**config.mk**
```make
export PLATFORM = ihp-sg13g2
export DESIGN_NAME = regfile_write_arbiter
export DESIGN_NICKNAME = d
export VERILOG_FILES = /design/src/rtl/regfile_write_arbiter.sv
export SDC_FILE = /design/constraint.sdc
export NUM_CORES = 1
export LEC_CHECK = 0
export BUFFER_PORTS_ARGS = -buffer_cell sg13g2_buf_2
export CAP_MARGIN = 40
export CORE_UTILIZATION = 46
export DETAILED_ROUTE_END_ITERATION = 8
export HOLD_SLACK_MARGIN = 0.03
export PLACE_DENSITY = 0.77
export SYNTH_ARGS = -nofsm -noshare
export SYNTH_HDL_FRONTEND = slang
export SYNTH_SLANG_ARGS = --single-unit
```
**constraint.sdc**
```tcl
create_clock -name clk -period 1.1 [get_ports clk]
set_clock_uncertainty 0.15 [all_clocks]
set_input_delay 0.165 -clock clk [delete_from_list [all_inputs] [get_ports clk]]
set_output_delay 0.165 -clock clk [all_outputs]
set_load 0.02 [all_outputs]
```
**src/rtl/regfile_write_arbiter.sv**
```systemverilog
// Write-port controller for the 16x16 register file: round-robin sharing of the
// single write path between ALU and load writeback, plus a 16-cycle clear walk.
module regfile_write_arbiter #(
  parameter int          WIDTH        = 16,
  parameter logic [15:0] PROTECT_MASK = 16'h0000
) (
  input  logic             clk,
  input  logic             reset,
  input  logic             alu_req,
  input  logic [3:0]       alu_reg,
  input  logic [WIDTH-1:0] alu_data,
  output logic             alu_gnt,
  input  logic             mem_req,
  input  logic [3:0]       mem_reg,
  input  logic [WIDTH-1:0] mem_data,
  output logic             mem_gnt,
  input  logic             clear_req,
  output logic             busy,
  output logic [WIDTH-1:0] ALUBus,
  output logic [15:0]      regEnable
);

  typedef enum logic {ARB, CLEAR} state_t;

  state_t           r_state, w_state_nxt;
  logic [3:0]       r_idx, w_idx_nxt;
  logic             r_last, w_last_nxt;
  logic             r_busy;
  logic [WIDTH-1:0] r_bus, w_bus_nxt;
  logic [15:0]      r_en, w_en_nxt;
  logic             w_alu_win, w_mem_win, w_arb_ok;

  // r_last: 0 = ALU won most recently, 1 = MEM; the other side wins a tie.
  always_comb begin
    w_alu_win = alu_req && (!mem_req || r_last);
    w_mem_win = mem_req && (!alu_req || !r_last);
    w_arb_ok  = (r_state == ARB) && !clear_req && !reset;
    alu_gnt   = w_arb_ok && w_alu_win;
    mem_gnt   = w_arb_ok && w_mem_win;
  end

  // The entry edge already issues r0, so r_idx holds the next index to issue;
  // it wraps to 0 after r15, and that marks the final CLEAR cycle.
  always_comb begin
    w_state_nxt = r_state;
    w_idx_nxt   = r_idx;
    w_last_nxt  = r_last;
    w_bus_nxt   = r_bus;
    w_en_nxt    = '0;
    case (r_state)
      ARB: begin
        if (clear_req) begin
          w_state_nxt = CLEAR;
          w_idx_nxt   = 4'd1;
          w_bus_nxt   = '0;
          w_en_nxt    = 16'h0001;
        end else if (w_alu_win) begin
          w_bus_nxt  = alu_data;
          w_en_nxt   = (16'h0001 << alu_reg) & ~PROTECT_MASK;
          w_last_nxt = 1'b0;
        end else if (w_mem_win) begin
          w_bus_nxt  = mem_data;
          w_en_nxt   = (16'h0001 << mem_reg) & ~PROTECT_MASK;
          w_last_nxt = 1'b1;
        end
      end
      CLEAR: begin
        if (r_idx == 4'd0) begin
          w_state_nxt = ARB;
        end else begin
          w_bus_nxt = '0;
          w_en_nxt  = 16'h0001 << r_idx;
          w_idx_nxt = r_idx + 4'd1;
        end
      end
      default: w_state_nxt = ARB;
    endcase
  end

  always_ff @(posedge clk or posedge reset) begin
    if (reset) begin
      r_state <= ARB;
      r_idx   <= 4'd0;
      r_last  <= 1'b1;
      r_busy  <= 1'b0;
      r_bus   <= '0;
      r_en    <= '0;
    end else begin
      r_state <= w_state_nxt;
      r_idx   <= w_idx_nxt;
      r_last  <= w_last_nxt;
      r_busy  <= (w_state_nxt == CLEAR);
      r_bus   <= w_bus_nxt;
      r_en    <= w_en_nxt;
    end
  end

  assign busy      = r_busy;
  assign ALUBus    = r_bus;
  assign regEnable = r_en;

endmodule

```
==> run metrics, run 1 <==
status=finished, violations left; failing checks=negative setup slack; flops & latches, synth=38; top cells by count, synth=38 x dfrbpq_1, 32 x o21ai_1, 27 x nand2_1, 17 x a22oi_1, 17 x mux2_1; reg2reg start=busy$_DFF_PP0_; clock root cell=buf_4; unrepaired setup endpoints after global routing=yes; Hold Slack=approximately 73 ps; Required @ worst endpoint=between 700 and 800 ps; fillers=371; pins over their fanout limit=0; Design Area, Final=0.00543 mm²; syn avg cell area=17.0 µm²; largest net degree at the start of global routing=9; crit path DAT=roughly 940 ps; H-tree depth=3; final hold vios=0; Antenna Violating Nets Remaining=0; # DRC=0; via count=2228; Clock Path Buffers=2; Max-Cap Viols=0; Post-synth top flop=dfrbpq_1; Worst Hold Class=input port to register; Syn Inst Count=around 220; Max-slew headroom=0.921; total chip power=4.91 mW; Non-Filler Instances=368; port bufs=79; Area after DPL=0.00486 mm²; die height=approximately 130 µm; Worst Setup Path Type=register to output port; Clock Sinks=38; io pins=80; Initial Utilization=0.483; initial antenna violation count=0; CTS buffer count=9; drt first-iter violations=approximately 160; Max Clk Rate=797 MHz; Syn Nets=roughly 270; Nets=408; GRT Util Overall=0.0820; Routed wire per std cell=26.3 µm; Syn Std Cell Area=0.00381 mm²; placed cell count=339; number of global-route vias before repair=2196; Cell Pwr Density=905 mW/mm²; share of cells above drive strength 1=0.380; Row Count=23; crit end category=output port; Die ar.=0.0159 mm²; area leader, netlist=dfrbpq_1; synth warn=1; first-pass GRT wire length=14300 µm; final wirelength=roughly 9700 µm; reg2reg end=ALUBus[2]$_DFFE_PP0P_; Setup WS post-layout=-155 ps; Worst-path clk slew=40 ps; Pre-antenna DRT Iters=4; Synth top area share=0.489; CTS tree=done; Die Wd=126 µm; crit-path max FO=2; Total Neg Setup Slack=-2120 ps; Critical Path Sink=alu_gnt; sequential share of the synthesized area=0.489; GR Overflow Total=0; Detail Placement HPWL=about 7400 µm; reg2reg path depth=7; CP Launch Point=busy$_DFF_PP0_; Final Max Slew Viols=0; Worst-Skew Late Latency=220 ps; CP max-delay cell=dfrbpq_2; vias per cell=slightly above 6; top cells by area, synth=dfrbpq_1 49%, mux2_1 8.1%, o21ai_1 7.6%, nand2_1 5.1%, a22oi_1 4.8%; P&R area growth vs syn=42.6%; critical path launch point type=register; crit-path max cell delay=between 200 and 250 ps; r2r setup slk=-120 ps; ANT cells=0; setup violators final=20; # Taps=0; leakage power figure=197 nW; crit share post-route=1.14; routability cong.=0.588; crit-path cells=buf_8 > inv_4 > nand2_2 > nor4_2 > buf_2; area of the core=about 0.0079 mm²; count leader, synth=dfrbpq_1; worst vdd ir=12.1 mV; worst-margin pin slew=199 ps; post-synthesis cell type count=29; post-layout minimum cycle time=1250 ps
[state kept, by name, summed over array words and instances, names as in the netlist]
| signal | count |
|---|---|
| ALUBus | 16 |
| regEnable | 16 |
| r_idx | 4 |
| busy | 1 |
| r_last | 1 |
[per-stage QoR]
stage | utilization | worst slack (ps)
floorplan | - | -145
global placement | 0.617 | -16.5
detailed placement | 0.617 | -53.8
CTS | 0.663 | -107
global route | 0.689 | -238
finish | 0.689 | -155
[cell type report]
type | count | area (µm²) | share of cell area
Clock buffer | 14 | 167 | 0.0307
Clock inverter | 2 | 10.9 | 0.00200
Inverter | 9 | 56.2 | 0.0104
Multi-Input combinational cell | 163 | 1750 | 0.322
Sequential cell | 38 | 1870 | 0.343
Timing Repair Buffer | 142 | 1580 | 0.292
[layout by cell type, fill, tap and decap left out, types with 9 or more instances in the layout]
| master | instances |
|---|---|
| nand4_1 | 16 |
| buf_2 | 90 |
| buf_4 | 12 |
| dfrbpq_1 | 36 |
| a22oi_1 | 17 |
| mux2_1 | 17 |
| o21ai_1 | 32 |
| buf_8 | 15 |
| inv_1 | 9 |
| nand2_1 | 24 |
| buf_1 | 35 |
[power by group]
group	internal, mW	total (mW)	switching (mW)
Sequential	2.34	2.44	0.104
Combinational	0.930	1.80	0.873
Clock	0.356	0.673	0.317
[worst max-delay path, delay by kind of cell, from the launching register on]
kind | cells | cell delay, ps
AND/OR/NAND/NOR | 2 | 240
buffers and inverters | 3 | 260
flip-flops | 1 | 210
[layer usage]
| metal | part of all wire | up-vias | routed length [µm] | track usage |
|---|---|---|---|---|
| Metal2 | 0.55 | 1018 | 5310 | 0.216 |
| Metal1 | - | 1124 | - | - |
| Metal5 | 0.0023 | - | 22 | 0 |
| Metal3 | 0.40 | 84 | 3870 | 0.123 |
| Metal4 | 0.048 | 2 | 466 | 0.00120 |
[logic make-up (layout without fill, tap and decap cells)]
logic type / Yosys count / count (layout) / synth area share
AO/OA/AOI/OAI: 56 / 56 / 0.143
XOR/XNOR: 1 / 1 / 0.00381
buffers and inverters: 23 / 167 / 0.0700
flip-flops: 38 / 38 / 0.489
multiplexers: 17 / 17 / 0.0810
AND/OR/NAND/NOR: 89 / 89 / 0.213
[timing repair]
action	in CTS	in global routing
resized for setup	15	26
setup endpoints to repair	15	35
setup buffers	10	8
hold buffers	1	0
endpoints found under the hold margin	1	0
pin swaps	4	5
[worst min-delay path by stage]
stage / depth (start not counted) / start / slack [ps] / to
after floorplan: 2 / clear_req / 130 / regEnable[0]$_DFF_PP0_
after global placement: 1 / ALUBus[6]$_DFFE_PP0P_ / 160 / ALUBus[6]$_DFFE_PP0P_
after detailed placement: 1 / ALUBus[9]$_DFFE_PP0P_ / 160 / ALUBus[9]$_DFFE_PP0P_
after CTS: 4 / mem_data[3] / 60 / ALUBus[3]$_DFFE_PP0P_
after global routing: 4 / mem_data[3] / 60 / ALUBus[3]$_DFFE_PP0P_
final: 4 / mem_data[3] / 70 / ALUBus[3]$_DFFE_PP0P_
No activity file was read; power rests on OpenSTA's default activity.
==> run 2, diff against run 1 <==
Settings changed: CORE_UTILIZATION 46 to 47, CTS_BUF_LIST from default to sg13g2_buf_2 sg13g2_buf_4 sg13g2_buf_8, PLACE_DENSITY 0.77 to 0.79.
==> run metrics, run 2 (synthesis gave the netlist of run 1 again) <==
DP Worst Slack=-58.3 ps (was -53.8 ps); placed cell count=340 (was 339); post-layout minimum cycle time=1190 ps (was 1250 ps); Final Max Slew Viols=0 (unchanged); Required @ worst endpoint=1050 ps (was 780 ps); Row Count=23 (unchanged); min-delay src=mem_data[2] (was mem_data[3]); vias per cell=5.89 (was 6.05); ANT cells=0 (unchanged); clock root cell=buf_4 (unchanged); die height=125 µm (was 126 µm); Antenna Violating Nets Remaining=0 (unchanged); Total Neg Setup Slack=-1390 ps (was -2120 ps); total chip power=4.76 mW (was 4.91 mW); CTS buffer count=9 (unchanged); final wirelength=9460 µm (was 9670 µm); H-tree depth=3 (unchanged); worst vdd ir=9.47 mV (was 12.1 mV); number of global-route vias before repair=2121 (was 2196); Setup WS post-layout=-92.5 ps (was -155 ps); most frequent CP cell=nor2b_2; reg2reg start=busy$_DFF_PP0_ (unchanged); setup violators final=18 (was 20); Worst Setup Path Type=register to register (was register to output port); Worst-Skew Late Latency=230 ps (was 220 ps); crit-path cells=nor2b_2 > nor2b_2 > a22oi_1 > buf_2 > mux2_1 (was buf_8 > inv_4 > nand2_2 > nor4_2 > buf_2); Area after DPL=0.00479 mm² (was 0.00486 mm²); Detail Placement HPWL=7280 µm (was 7350 µm); crit share post-route=1.08 (was 1.14); Cell Pwr Density=907 mW/mm² (was 905 mW/mm²); crit-path max cell delay=210 ps (about the same); Die Wd=125 µm (was 126 µm); via count=2175 (was 2228); Routed wire per std cell=25.6 µm (was 26.3 µm); routability cong.=0.546 (was 0.588); Worst Hold Class=input port to register (unchanged); # DRC=0 (unchanged); P&R area growth vs syn=37.9% (was 42.6%); share of cells above drive strength 1=0.385 (was 0.380); Clock Path Buffers=2 (unchanged); fillers=385 (was 371); Max Clk Rate=839 MHz (was 797 MHz); unrepaired setup endpoints after global routing=yes (unchanged); initial antenna violation count=0 (unchanged); Design Area, Final=0.00525 mm² (was 0.00543 mm²); Hold Crit Endpoint=ALUBus[2]$_DFFE_PP0P_ (was ALUBus[3]$_DFFE_PP0P_); drt first-iter violations=169 (was 162); most frequent cells in the layout=100 x buf_2, 37 x buf_1, 36 x dfrbpq_1 (was 90 x buf_2, 36 x dfrbpq_1, 35 x buf_1); crit end category=register (was output port); Hold Slack=63.5 ps (was 72.8 ps); most common cell after layout, fill and taps aside=buf_2 (unchanged); Max-Cap Viols=0 (unchanged); largest net degree at the start of global routing=9 (unchanged); leakage power figure=193 nW (was 197 nW); first-pass GRT wire length=13700 µm (was 14300 µm); crit-path max FO=6 (was 2); status=finished, violations left (unchanged); CTS tree=done (unchanged); crit path DAT=1140 ps (was 940 ps); pins over their fanout limit=0 (unchanged); Worst-path clk slew=50 ps (was 40 ps); Die ar.=0.0156 mm² (was 0.0159 mm²); reg2reg path depth=5 (was 7); reg2reg end=ALUBus[9]$_DFFE_PP0P_ (was ALUBus[2]$_DFFE_PP0P_); GRT Util Overall=0.0806 (was 0.0820); # Taps=0 (unchanged); area of the core=0.00776 mm² (was 0.00789 mm²); port bufs=79 (unchanged); GR Overflow Total=0 (unchanged); Initial Utilization=0.491 (was 0.483); critical path launch point type=register (unchanged); Max-slew headroom=0.918 (was 0.921); failing checks=negative setup slack (unchanged); r2r setup slk=-90 ps (was -120 ps); CP max-delay cell=dfrbpq_2 (unchanged); final hold vios=0 (unchanged); Clock Sinks=38 (unchanged); utilization after layout=0.677 (was 0.689); Nets=409 (was 408); worst-margin pin slew=206 ps (was 199 ps); hold depth=4 (unchanged); Non-Filler Instances=369 (was 368); io pins=80 (unchanged); Pre-antenna DRT Iters=4 (unchanged)
run 2: worst max-delay path, delay by kind of cell (launching register included):
| kind | cells | cell delay, ps |
|---|---|---|
| compound gates | 1 | 170 |
| buf+inv | 1 | 180 |
| simple gates | 2 | 180 |
| mux | 1 | 170 |
| flops | 1 | 210 |
run 2: timing repair:
action,CTS,global route
endpoints found under the hold margin,1,0
gates resized for setup,7,21
setup buffers,4,9
setup endpoints to repair,18,36
hold buffers,1,0
pin swaps,2,7
run 2: worst max path at each step:
stage | from | end | slack, ps | cells after the start
CTS | busy$_DFF_PP0_ | alu_gnt | -90 | 4
finish | busy$_DFF_PP0_ | ALUBus[9]$_DFFE_PP0P_ | -90 | 5
global placement | busy$_DFF_PP0_ | ALUBus[15]$_DFFE_PP0P_ | -30 | 5
floorplan | busy$_DFF_PP0_ | ALUBus[0]$_DFFE_PP0P_ | -150 | 7
global route | busy$_DFF_PP0_ | ALUBus[9]$_DFFE_PP0P_ | -130 | 5
detailed placement | busy$_DFF_PP0_ | ALUBus[9]$_DFFE_PP0P_ | -60 | 5
run 2: report_power, final:
part,internal [mW],switching [mW]
Clock,0.392,0.325
Combinational,0.752,0.865
Sequential,2.33,0.0967
Total,3.48,1.29
run 2: per-layer routing:
layer / wire [µm] / GRT usage
Metal2: 5380 / 0.229
Metal3: 3570 / 0.106
Metal4: 472 / 0.00428
Metal5: 37 / 0
run 2: area by class of cell:
type / instances / area (µm²) / share of cell area
multi-input combinational: 163 / 1760 / 0.335
sequential: 38 / 1870 / 0.355
clock inverter: 2 / 10.9 / 0.00207
clock buffer: 14 / 176 / 0.0335
timing repair buffer: 143 / 1390 / 0.264
inverter: 9 / 52.6 / 0.0100
==> run 3, diff against run 2 <==
Settings changed: REMOVE_ABC_BUFFERS from default to 1.
==> run metrics, run 3 (synthesis gave the netlist of run 1 again) <==
DP Worst Slack=-75.2 ps (was -58.3 ps); Die Wd=125 µm (unchanged); ANT cells=0 (unchanged); drt first-iter violations=270 (was 169); number of global-route vias before repair=2174 (was 2121); Antenna Violating Nets Remaining=0 (unchanged); Max Clk Rate=829 MHz (was 839 MHz); Clock Sinks=38 (unchanged); Sw Pwr=1.28 mW (was 1.29 mW); worst vdd ir=9.18 mV (was 9.47 mV); initial antenna violation count=0 (unchanged); Worst Hold Class=input port to register (unchanged); crit-path max FO=6 (unchanged); most frequent cells in the layout=92 x buf_2, 36 x dfrbpq_1, 32 x o21ai_1 (was 100 x buf_2, 37 x buf_1, 36 x dfrbpq_1); die height=125 µm (unchanged); status=finished, violations left (unchanged); final hold vios=0 (unchanged); unrepaired setup endpoints after global routing=yes (unchanged); Clock Path Buffers=2 (unchanged); GR Overflow Total=0 (unchanged); Detail Placement HPWL=7290 µm (was 7280 µm); Setup WS post-layout=-106 ps (was -92.5 ps); CTS tree=done (unchanged); Non-Filler Instances=354 (was 369); Initial Utilization=0.491 (unchanged); H-tree depth=3 (unchanged); Cell Pwr Density=901 mW/mm² (was 907 mW/mm²); Worst-Skew Late Latency=230 ps (about the same); crit share post-route=1.10 (was 1.08); Seq pwr share=0.514 (was 0.510); pins over their fanout limit=0 (unchanged); post-layout minimum cycle time=1210 ps (was 1190 ps); clock group share of total power=0.129 (was 0.150); port bufs=79 (unchanged); Total Neg Setup Slack=-1840 ps (was -1390 ps); Int Pwr=3.50 mW (was 3.48 mW); first-pass GRT wire length=14300 µm (was 13700 µm); Row Count=23 (unchanged); # Taps=0 (unchanged); largest net degree at the start of global routing=9 (unchanged); crit end category=register (unchanged); GRT Util Overall=0.0842 (was 0.0806); Routed wire per std cell=27.0 µm (was 25.6 µm); setup violators final=26 (was 18); area of the core=0.00776 mm² (unchanged); combinational share of power=0.357 (was 0.339); routability cong.=0.527 (was 0.546); io pins=80 (unchanged); leakage power figure=195 nW (was 193 nW); placed cell count=335 (was 340); P&R area growth vs syn=39.3% (was 37.9%); via count=2261 (was 2175); worst-margin pin slew=239 ps (was 206 ps); clock root cell=buf_4 (unchanged); Max-slew headroom=0.905 (was 0.918); # DRC=0 (unchanged); Sw Ratio=0.268 (was 0.270); Pre-antenna DRT Iters=4 (unchanged); final wirelength=9560 µm (was 9460 µm); Nets=399 (was 409); crit path DAT=1160 ps (was 1140 ps); share of cells above drive strength 1=0.390 (was 0.385); most common cell after layout, fill and taps aside=buf_2 (unchanged); failing checks=negative setup slack (unchanged); vias per cell=6.39 (was 5.89); critical path launch point type=register (unchanged); Die ar.=0.0156 mm² (unchanged); Worst-path clk slew=50 ps (about the same); CTS buffer count=9 (unchanged); Max-Cap Viols=0 (unchanged); Worst Setup Path Type=register to register (unchanged); Required @ worst endpoint=1060 ps (was 1050 ps); Final Max Slew Viols=0 (unchanged)
[run 3: power by group through the flow]
stage | clock (mW) | sequential (mW) | combinational (mW)
2_1_floorplan | 0 | 2.63 | 0.585
3_3_place_gp | 0 | 2.46 | 1.42
3_5_place_dp | 0 | 2.47 | 1.44
4_1_cts | 0.632 | 2.45 | 1.60
5_1_grt | 0.691 | 2.47 | 1.83
6_report | 0.619 | 2.46 | 1.71
[run 3: per-stage QoR]
| step | hold slack (ps) | instance area, µm² | util | total power [mW] |
|---|---|---|---|---|
| finish | 46.6 | 5310 | 0.683 | 4.78 |
| global route | 53.6 | 5310 | 0.683 | 4.99 |
| CTS | 44.8 | 5220 | 0.672 | 4.68 |
| detailed placement | 159 | 4860 | 0.626 | 3.91 |
| global placement | 159 | 4860 | 0.626 | 3.88 |
| floorplan | 131 | 3590 | - | 3.22 |
[run 3: routing by layer]
layer	track usage	wire, µm	part of all wire
Metal3	0.116	3800	0.40
Metal4	0.00397	441	0.046
Metal2	0.233	5320	0.56
Metal5	0	7	0.00073
[run 3: worst max-delay path, stage by stage (launching register included)]
cell and delay (ps):
dfrbpq_2 200, buf_2 90, nor2b_2 100, nor2b_2 120
a22oi_1 100, buf_8 110, buf_16 80, mux2_1 140
[run 3: repair_timing]
action,in CTS,in global routing
hold endpoints to repair,1,0
pin swaps,6,6
setup buffers,8,2
resized for setup,18,14
hold buffers,1,0
setup endpoints to repair,26,35
[run 3: final cells by class]
cell class                      count  area (µm²)
Fill cell                         371        2460
Sequential cell                    38        1870
Multi-Input combinational cell    163        1730
Timing Repair Buffer              133        1510
Clock buffer                        9         131
Inverter                            9        61.7
Clock inverter                      2        10.9
[run 3: path summary, 6_finish.rpt]
kind | startpoint | endpoint | slack (ps) | cells past startpoint
max | busy$_DFF_PP0_ | ALUBus[12]$_DFFE_PP0P_ | -110 | 7
min | clear_req | r_idx[1]$_DFFE_PP0P_ | 50 | 4
max reg2reg | busy$_DFF_PP0_ | ALUBus[12]$_DFFE_PP0P_ | -110 | 7
min reg2reg | ALUBus[14]$_DFFE_PP0P_ | ALUBus[14]$_DFFE_PP0P_ | 170 | 1
max in group asynchronous | reset | ALUBus[9]$_DFFE_PP0P_ | 370 | 3
min in group asynchronous | reset | r_last$_DFFE_PP1P_ | 120 | 2
